===== src/rtl/raabb_fp_pkg.sv =====
// Shared definitions for FloPoCo 11_11 floats in the Ray-AABB datapath.
// The layout is exn[24:23], sign[22], exp[21:11], mant[10:0].
package raabb_fp_pkg;
  localparam int FP_W = 25;

  localparam logic [1:0] EXN_ZERO = 2'b00;
  localparam logic [1:0] EXN_NORM = 2'b01;
  localparam logic [1:0] EXN_INF  = 2'b10;
  localparam logic [1:0] EXN_NAN  = 2'b11;

  localparam logic [FP_W-1:0] FP_NAN = 25'h1800000;

  typedef enum logic [1:0] {IDLE, ACC, CMP, DONE} state_t;
endpackage


===== src/rtl/fp_extremum_seq.sv =====
// Sequential min/max reducer over groups of FloPoCo floats, using an external pipelined A<B comparator.
// NAN_PROPAGATE_EN: defined -> NaN in a group forces a NaN result; undefined -> NaN operands are skipped.
module fp_extremum_seq
  import raabb_fp_pkg::*;
#(
  parameter int FP_W     = raabb_fp_pkg::FP_W,
  parameter int CMP_LAT  = 3,
  parameter int MODE_MAX = 1,
  parameter int CNT_W    = 4
) (
  input  logic             clk,
  input  logic             rst_n,
  input  logic             in_valid,
  input  logic [FP_W-1:0]  in_data,
  input  logic             in_last,
  output logic             in_ready,
  output logic [FP_W-1:0]  cmp_a,
  output logic [FP_W-1:0]  cmp_b,
  input  logic             cmp_less,
  output logic             out_valid,
  output logic [FP_W-1:0]  out_data,
  output logic [CNT_W-1:0] out_count,
  input  logic             out_ready
);
  localparam int WAIT_W = (CMP_LAT > 1) ? $clog2(CMP_LAT) : 1;
  localparam logic [CNT_W-1:0] CNT_MAX = '1;
  localparam logic [FP_W-1:0]  NAN_W   = FP_W'(FP_NAN);

  state_t            state, state_nx;
  logic              alive;
  logic [FP_W-1:0]   acc;
  logic [CNT_W-1:0]  cnt;
  logic [WAIT_W-1:0] wait_cnt;
  logic              lastq;
  logic              accept, in_nan, sample, take, direct;
  logic [FP_W-1:0]   result;
`ifdef NAN_PROPAGATE_EN
  logic              nan_q;
`else
  logic              empty_q;
`endif

  function automatic logic [CNT_W-1:0] sat_inc(input logic [CNT_W-1:0] c);
    return (c == CNT_MAX) ? c : c + CNT_W'(1);
  endfunction

  assign in_nan = (in_data[FP_W-1 -: 2] == EXN_NAN);
  assign accept = in_valid && in_ready;
  assign sample = (state == CMP) && (wait_cnt == WAIT_W'(CMP_LAT - 1));
  assign take   = (MODE_MAX != 0) ? !cmp_less : cmp_less;

  // direct: the ACC operand bypasses the comparator (skipped NaN, or first real value)
`ifdef NAN_PROPAGATE_EN
  assign direct = 1'b0;
  assign result = nan_q ? NAN_W : acc;
`else
  assign direct = in_nan || empty_q;
  assign result = acc;
`endif

  assign in_ready  = alive && ((state == IDLE) || (state == ACC));
  assign out_valid = (state == DONE);
  assign out_data  = out_valid ? result : '0;
  assign out_count = out_valid ? cnt : '0;

  always_ff @(posedge clk or negedge rst_n) begin
    if (!rst_n) state <= IDLE;
    else        state <= state_nx;
  end

  always_comb begin
    state_nx = state;
    case (state)
      IDLE: if (accept) state_nx = in_last ? DONE : ACC;
      ACC:  if (accept) state_nx = direct ? (in_last ? DONE : ACC) : CMP;
      CMP:  if (sample) state_nx = lastq ? DONE : ACC;
      DONE: if (out_ready) state_nx = IDLE;
      default: state_nx = IDLE;
    endcase
  end

  always_ff @(posedge clk or negedge rst_n) begin
    if (!rst_n) begin
      alive    <= 1'b0;
      acc      <= '0;
      cnt      <= '0;
      wait_cnt <= '0;
      lastq    <= 1'b0;
      cmp_a    <= '0;
      cmp_b    <= '0;
`ifdef NAN_PROPAGATE_EN
      nan_q    <= 1'b0;
`else
      empty_q  <= 1'b0;
`endif
    end else begin
      alive <= 1'b1;
      case (state)
        IDLE: begin
`ifdef NAN_PROPAGATE_EN
          nan_q <= 1'b0;
`endif
          if (accept) begin
            cnt <= CNT_W'(1);
`ifdef NAN_PROPAGATE_EN
            acc   <= in_data;
            nan_q <= in_nan;
`else
            acc     <= in_nan ? NAN_W : in_data;
            empty_q <= in_nan;
`endif
          end
        end
        ACC: begin
          if (accept) begin
            cnt   <= sat_inc(cnt);
            lastq <= in_last;
`ifdef NAN_PROPAGATE_EN
            nan_q <= nan_q | in_nan;
`else
            if (!in_nan && empty_q) begin
              acc     <= in_data;
              empty_q <= 1'b0;
            end
`endif
            if (!direct) begin
              cmp_a    <= in_data;
              cmp_b    <= acc;
              wait_cnt <= '0;
            end
          end
        end
        CMP: begin
          wait_cnt <= wait_cnt + WAIT_W'(1);
          if (sample && take) acc <= cmp_a;
        end
        default: ;
      endcase
    end
  end
endmodule

===== config.mk =====
export PLATFORM = ihp-sg13g2
export DESIGN_NAME = fp_extremum_seq
export DESIGN_NICKNAME = d
export VERILOG_FILES = /design/src/rtl/raabb_fp_pkg.sv /design/src/rtl/fp_extremum_seq.sv
export SDC_FILE = /design/constraint.sdc
export NUM_CORES = 1
export LEC_CHECK = 0
export BUFFER_PORTS_ARGS = -buffer_cell sg13g2_buf_2
export CORE_ASPECT_RATIO = 1.75
export CORE_MARGIN = 20
export CORE_UTILIZATION = 30
export CTS_BUF_LIST = sg13g2_buf_2
export CTS_CLUSTER_SIZE = 8
export DETAILED_ROUTE_END_ITERATION = 7
export REMOVE_ABC_BUFFERS = 1
export SLEW_MARGIN = 10
export SYNTH_ARGS = -nofsm -noshare
export SYNTH_HDL_FRONTEND = slang
export SYNTH_SLANG_ARGS = --single-unit

===== constraint.sdc =====
create_clock -name clk -period 1.55 [get_ports clk]
set_clock_uncertainty 0.1 [all_clocks]
set_input_delay 0.155 -clock clk [delete_from_list [all_inputs] [get_ports clk]]
set_output_delay 0.155 -clock clk [all_outputs]
set_load 0.01 [all_outputs]

# After elaboration in Yosys (flattened, before gate mapping)
# Index checks and enable logic that the tools add are counted.
# op_classes
add_sub_neg	2
eq_ne	14
muxes	27
bitwise_logic	1
n_reduce_logical	20
# op_table
operator	n
two-way mux 25 bit	6
case mux 25 bit (3 select lines)	1
two-way mux 2 bit	9
two-way mux 4 bit	4
AND reduction 4 bit	3
!= test 2 bit, second input constant	5
equality test 2 bit, second input constant	4
case mux 2 bit (4 select lines)	1
case mux 4 bit (2 select lines)	1
!= test 2 x 1 -> 1 bit, second input constant	3
AND reduction 3 bit	2
logical AND 1 bit	5
AND reduction 5 bit	1
adder 4 x 1 -> 4 bit, second input constant	1
equality test 4 bit, second input constant	1
case mux 2 bit (2 select lines)	1
nonzero test 2 bit	2
two-way mux 1 bit	3
nonzero test 3 bit	1
adder 2 x 1 -> 2 bit, second input constant	1
equality test 2 x 1 -> 1 bit, second input constant	1
logical NOT 1 bit	2
logical NOT 2 bit	1
logical OR 1 bit	2
3 further kinds	3
# word_totals
register_bits	86
input_bits	31
output_inout_bits	81
elab_cells	73

# Depth between registers and ports, before layout
# Gate-level depths: netlist of run 1.
# depth
word_depth	6
mapped_depth	7
mapped_depth_nobuf	4

# Worst setup path after synthesis of run 1
# Ideal clock, no wire load.
# synth_path
kind	flip-flop to flip-flop
startpoint	register state[1]
endpoint	register acc[10]
setup_time_ns	0.122
arrival_ns	0.843
required_ns	1.328
slack_ns	0.486
stages_incl_launch_ff	8
path_buffers	3
period_less_slack_ns	1.064
cell_sequence	dfrbpq_1 buf_8 nand3_1 a21o_1 buf_2 buf_4 a21o_1 mux2_1
# synth_via
elab_chain_cells	6
elab_cells_between_ends	15
cone_classes	6 x eq/ne; 1 x mux; 8 x reduce/logical
# synth_lines
element	line_no	source
start: declaration	fp_extremum_seq.sv:29	state_t state, state_nx;
start signal: assignment	fp_extremum_seq.sv:68	else state <= state_nx;
equality test 2 x 1 -> 1 bit / logical NOT 2 bit (equally long branches)	fp_extremum_seq.sv:61, fp_extremum_seq.sv:98	
logical OR 1 bit	fp_extremum_seq.sv:61	assign in_ready = alive && ((state == IDLE) || (state == ACC));
logical AND 1 bit	fp_extremum_seq.sv:61	
logical AND 1 bit	fp_extremum_seq.sv:48	assign accept = in_valid && in_ready;
!= test 2 bit (no source line)	--	
AND reduction 5 bit (no source line)	--	
end signal: assignment	fp_extremum_seq.sv:109	acc <= in_nan ? NAN_W : in_data;
end signal: assignment	fp_extremum_seq.sv:122	acc <= in_data;
end signal: assignment	fp_extremum_seq.sv:135	if (sample && take) acc <= cmp_a;
end: declaration	fp_extremum_seq.sv:31	logic [FP_W-1:0] acc;
# Several ways; a longest one is shown, not always the timed one.
# A chain may end at the register's enable or synchronous reset.

# Worst setup path after layout of run 1
# layout_path
startpoint	register state[1]
endpoint	output port out_data[4]
# layout_via
elab_chain_cells	2
# layout_lines
element	line_no	source
equality test 2 bit	fp_extremum_seq.sv:62	assign out_valid = (state == DONE);
two-way mux 25 bit	fp_extremum_seq.sv:63	assign out_data = out_valid ? result : '0;
end: declaration	fp_extremum_seq.sv:21	output logic [FP_W-1:0] out_data,
# Every way passes these cells.

==> results of run 1 <==
## Yosys cell counts (2+ instances only)
master	n
nand4_1	2
nand3_1	6
a21o_1	25
nor2_1	7
nor3_1	2
inv_1	4
buf_1	7
buf_4	4
buf_2	3
nand2_1	2
mux2_1	79
dfrbpq_1	86
o21ai_1	6
nor2b_1	3
buf_8	8
and2_1	55
nand3b_1	3
a21oi_1	7
nand2b_1	2
a22oi_1	2
## power breakdown
part	switching (mW)	internal, mW
registers	0.491	4.41
logic	1.05	1.45
clock network	0.498	0.234
## worst max-delay path, stage by stage, from the launching register on
cell,delay [ns]
dfrbpq_2,0.25
and2_2,0.15
buf_8,0.10
buf_4,0.11
and2_1,0.10
buf_2,0.09
## timing repair
| action | in CTS | in global routing |
|---|---|---|
| setup buffers | 0 | 3 |
| gates cloned | 0 | 0 |
| pin swaps | 0 | 2 |
| gates resized for setup | 1 | 2 |
| endpoints found under the setup margin | 16 | 60 |
| hold buffers | 29 | 1 |
| hold endpoints to repair | 55 | 1 |
## cell families (layout without fill, tap and decap cells)
logic type / Yosys count / count (layout) / share of synthesized area, %
flip-flops: 86 / 86 / 58.1
AO/OA/AOI/OAI: 40 / 40 / 6.30
other: 1 / 1 / 0.100
buffers and inverters: 26 / 220 / 4.78
XOR/XNOR: 2 / 2 / 0.400
multiplexers: 79 / 79 / 19.8
AND/OR/NAND/NOR: 84 / 84 / 10.6
## metrics by stage
step / area, um^2 / hold WS (ns)
floorplan: 6930 / 0.152
global placement: 8360 / 0.208
detailed placement: 8360 / 0.209
CTS: 9050 / 0.0190
global route: 9100 / 0.203
finish: 9100 / 0.226
## worst min path at each step
stage,depth (start not counted),slack (ns),end,from
global route,3,0.20,cmp_a[16],in_data[16]
finish,1,0.23,cmp_b[7],cmp_b[7]
CTS,4,0.02,cnt[1],in_valid
detailed placement,1,0.21,cmp_b[10],cmp_b[10]
global placement,1,0.21,cmp_b[5],cmp_b[5]
floorplan,0,0.15,acc[0],rst_n
## per-layer routing
metal	routed length [um]	part of all wire [%]	global-route usage (%)	vias up
Metal5	0	0	0	-
Metal3	6990	45	8.72	28
Metal1	-	-	-	1532
Metal4	151	0.97	0	0
Metal2	8460	54	13.9	1360
## state kept, by name, summed over array words and instances, names as in the netlist
name,cells
lastq,1
cmp_b,25
acc,25
cmp_a,25
wait_cnt,2
state,2
alive,1
empty_q,1
cnt,4
## cell type report
cell class              instances  area, um^2  share of cell area (%)
clock buffers                  17         154                    1.70
repair buffers                189        1950                    21.5
clock inverters                10        54.4                   0.598
tie cells                       1        7.26                  0.0798
multi-input cells             205        2690                    29.6
inverters                       4        21.8                   0.239
flip-flops and latches         86        4220                    46.4
==> flow_summary.ini, run 1 <==
[layout]
drive_gt1_share_pct = 29.7
stdcell_count = 512
fillers = 1431
diodes = 0
fin_util_pct = 38.8
nNetsFinal = 535
final_common_cell = buf_2
syn2layout_area_growth_pct = 25.4
layout_common_cells = buf_2, dfrbpq_1, mux2_1, and2_1, dlygate4sd3_1

[clocking]
cts.sinks = 86
htree_levels = 4
ctsLongestPathBuffers = 2
cts_root_buf = buf_2
cts_made_buffers = 17
insertion_delay_ns = 0.34
path_clk_slew_ns = 0.08
cts_tree = built

[min_path]
hp-class = flip-flop to flip-flop

[drt]
vias = 2920
dr.pass1.iters = 4
wire_per_inst_um = 30.5
drc = 0
viasPerCell = 5.70
wirelength_um = 15600
ant_nets = 0
dr.first_iter.drc_count = 69

[floorplanning]
core_area_um2 = 23500
rows = 53
initial_core_util_pct = 30.9
num_tap_cells = 0
die_h_um = 246
fp.dieW_um = 158
dieArea_um2 = 38700
pin_count = 112

[place]
place_ws_ns = 0.0394
dp_cells = 452
place.detailed.hpwl_um = 12100
place.gp.congestion = 0.526
portBuffers = 111

[grt]
grt_pass1_vias = 3210
grt_overflow = 0
grt_start_max_net_pins = 17
antenna_found_initial = 0
grt_use_total_pct = 5.54
grt_pass1_wl_um = 23300

[timing]
worst_pin_slew_ns = 0.348
setup_slack_ns = 0.158
finalCritPeriodShare_pct = 89.8
tns_ns = 0
setup_viol = 0
rsz0062_at_grt = no
report.final.slew_viol_count = 0
fmax_mhz = 719
relSlewSlack_pct = 86.1
period_needed_ns = 1.39
hold_viol = 0
drv_fanout = 1

[worst_setup_path]
crit_end = out_data[4]
worstPathRequired_ns = 1.29
startpoint = state[1]
critPathKind = flip-flop to primary output
cp_max_fo = 8
r2r_cells = 7
worstReg2RegStart = state[1]
crit_arrival_ns = 1.14
cp-start-kind = flip-flop
setup.worst_path.end_class = primary output
ff2ff_setup_slack_ns = 0.21
rr_endpoint = acc[14]

[power_and_ir_drop]
total_power_mw = 8.13
power.leakage_nw = 962
p_per_area_nw_per_um2 = 894
peakVddDrop_mv = 7.53

[run_status]
outcome = finished with violations
violations = fanout limit

[logic_synthesis]
seq_area_frac_synth_pct = 58.1
synthCells = 318
yosysWarnings = 1
yosys-top-cells-area = dfrbpq_1, mux2_1, and2_1
ys_types = 25
ys_ff_latch = 86
syn_area_um2 = 7250
synthFlopType = dfrbpq_1
yosysTopAreaCell = dfrbpq_1
synth_top_cell_area_share_pct = 58.1
synth_area_per_cell_um2 = 22.8

[job]
max-cap-violations = 0
Note: power is estimated with default switching activity, not from simulation.
==> inputs of run 2 (changes only) <==
Settings changed: SETUP_SLACK_MARGIN from default to 0.5.
==> run 2 against run 1 <==
  * The run still ends with fanout limit unresolved
  * Largest cell class unchanged
  * Highest routed layer unchanged
  * Setup slack better by 0.012 ns
  * Worst hold slack worse by 0.11 ns
  * Flip-flop and latch count stayed put
  * Via count is 6.1% higher
  * Critical path depth is 4 higher
  * Sequential share of layout area is 4.6 points lower
  * Register-to-register slack worse by 0.04 ns
  * Fmax is 0.86% higher
  * Largest power group unchanged
  * Non-clock buffer count is 37 higher
  * Critical path type is now flip-flop to flip-flop
  * Sequential power hardly changed
==> flow_summary.ini, run 2 (same netlist as run 1, synthesis figures left out) <==
[grt]
grt_start_max_net_pins = 17
grt_pass1_vias = 3367
grtUsagemetal3_pct = 8.85
metal4_usage_pct = 0.308
grt_pass1_wl_um = 24300
grt_use_total_pct = 5.77
grtUsagemetal2_pct = 14.4
grt_overflow = 0
antenna_found_initial = 0
gr-max-usage-layer = Metal2

[clocking]
ctsLongestPathBuffers = 2
cts_made_buffers = 17
path_clk_slew_ns = 0.08
cts_root_buf = buf_2
cts_tree = built
cts.sinks = 86
htree_levels = 4
insertion_delay_ns = 0.34

[layout]
nNetsFinal = 572
stdcell_count = 549
layout_common_cells = buf_2, dfrbpq_1, mux2_1, and2_1, buf_1
fillers = 1352
drive_gt1_share_pct = 35.5
diodes = 0
final_common_cell = buf_2
syn2layout_area_growth_pct = 39.3
final_area_um2 = 10100
top_regs = acc x25, cmp_a x25, cmp_b x25

[worst_setup_path]
crit_arrival_ns = 1.50
worstPathRequired_ns = 1.67
crit_chain = buf_1 -> buf_8 -> buf_8 -> nand3_1 -> a21o_2 -> buf_8 -> buf_8 -> a21o_1 -> mux2_1
critPathKind = flip-flop to flip-flop
critPathMaxStageDelay_ns = 0.23
cp-start-kind = flip-flop
setup.worst_path.end_class = flip-flop
slowest_stage = a21o_2
critPathMostFrequentCell = buf_8
cp_max_fo = 6

[power_and_ir_drop]
pwr-share-clk_pct = 8.3
p_per_area_nw_per_um2 = 878
peakVddDrop_mv = 8.09
seq_power_share_pct = 55.1
power.leakage_nw = 928
swShare_pct = 24.9
p_switching_mw = 2.21
internal-power_mw = 6.66
total_power_mw = 8.87
p_comb_share_pct = 36.6

[timing]
drv_fanout = 1
whs_ns = 0.112
relSlewSlack_pct = 91.1
period_needed_ns = 1.38
fmax_mhz = 725
setup_viol = 0
rsz0062_at_grt = yes
report.final.slew_viol_count = 0
hold_viol = 0
finalCritPeriodShare_pct = 89.0
tns_ns = 0
worst_pin_slew_ns = 0.224

[drt]
wirelength_um = 16400
viasPerCell = 5.64
dr.first_iter.drc_count = 118
vias = 3098
dr.pass1.iters = 4
drc = 0
ant_nets = 0
wire_per_inst_um = 29.9

[place]
place.gp.congestion = 0.526
dp_cells = 452
placed_cell_area_um2 = 8360
portBuffers = 111
place.detailed.hpwl_um = 12100

[floorplanning]
num_tap_cells = 0
dieArea_um2 = 38700
initial_core_util_pct = 30.9
pin_count = 112
rows = 53
die_h_um = 246
fp.dieW_um = 158
core_area_um2 = 23500

[job]
max-cap-violations = 0

[run_status]
violations = fanout limit
outcome = finished with violations

[min_path]
hp-class = primary input to flip-flop
## run 2: cell types whose count changed in the layout (fill, tap and decap cells not counted), moves of 2 or more
cell      before  now
dfrbpq_1      84   82
buf_2        140  142
dfrbpq_2       2    4
buf_16         0    8
buf_1         28   32
nor2_1         7    5
buf_8          3   28
buf_4          5    2
nor2b_2        1    3
nor2_2         0    2
nor2b_1        3    1
## run 2: routing by layer
| metal | vias up | wire [um] |
|---|---|---|
| Metal3 | 59 | 7120 |
| Metal2 | 1426 | 8850 |
| Metal1 | 1613 | - |
| Metal5 | - | 0 |
| Metal4 | 0 | 463 |
## run 2: worst paths after layout
check,cells after the start,slack [ns],endpoint,from
setup reg to reg,9,0.17,acc[14],state[1]
setup / recovery,9,0.17,acc[14],state[1]
min in group asynchronous,2,0.35,acc[19],rst_n
hold reg to reg,1,0.23,cmp_b[10],cmp_b[10]
hold / removal,5,0.11,state[1],in_data[23]
max in group asynchronous,4,0.65,cmp_b[15],rst_n
## run 2: power by group through the flow
stage	sequential, mW	combinational, mW	clock, mW
finish	4.89	3.25	0.734
global route	4.99	3.50	0.861
CTS	4.89	3.09	0.777
detailed placement	4.97	2.47	0
global placement	4.94	2.43	0
floorplan	4.95	1.32	0
## run 2: layout make-up
class / count / area [um^2] / area share (%)
flip-flops and latches: 86 / 4220 / 41.8
clock buffers: 17 / 154 / 1.53
multi-input cells: 205 / 2720 / 26.9
clock inverters: 10 / 54.4 / 0.539
tie cells: 1 / 7.26 / 0.0718
repair buffers: 226 / 2920 / 29.0
inverters: 4 / 23.6 / 0.233
## run 2: critical path: cells and delay by family (launching register included)
family                 cells  cell delay (ns)
AOI/OAI and AO/OA          2             0.34
and+or+nand+nor            1             0.07
buffers and inverters      5             0.42
DFF                        1             0.21
muxes                      1             0.12
## run 2: timing repair
item | 4_1_cts | 5_1_grt
endpoints found under the hold margin | 54 | 3
hold buffers | 29 | 2
setup buffers | 34 | 5
pin swaps | 15 | 8
resized for setup | 81 | 15
cloned | 0 | 0
endpoints found under the setup margin | 113 | 118
## run 2: metrics by stage
step           setup WS (ns)  utilization [%]
2_1_floorplan          -1.61                -
3_3_place_gp           0.115             35.6
3_5_place_dp          0.0394             35.6
4_1_cts                0.212             42.2
5_1_grt                0.108             43.1
6_report               0.170             43.1
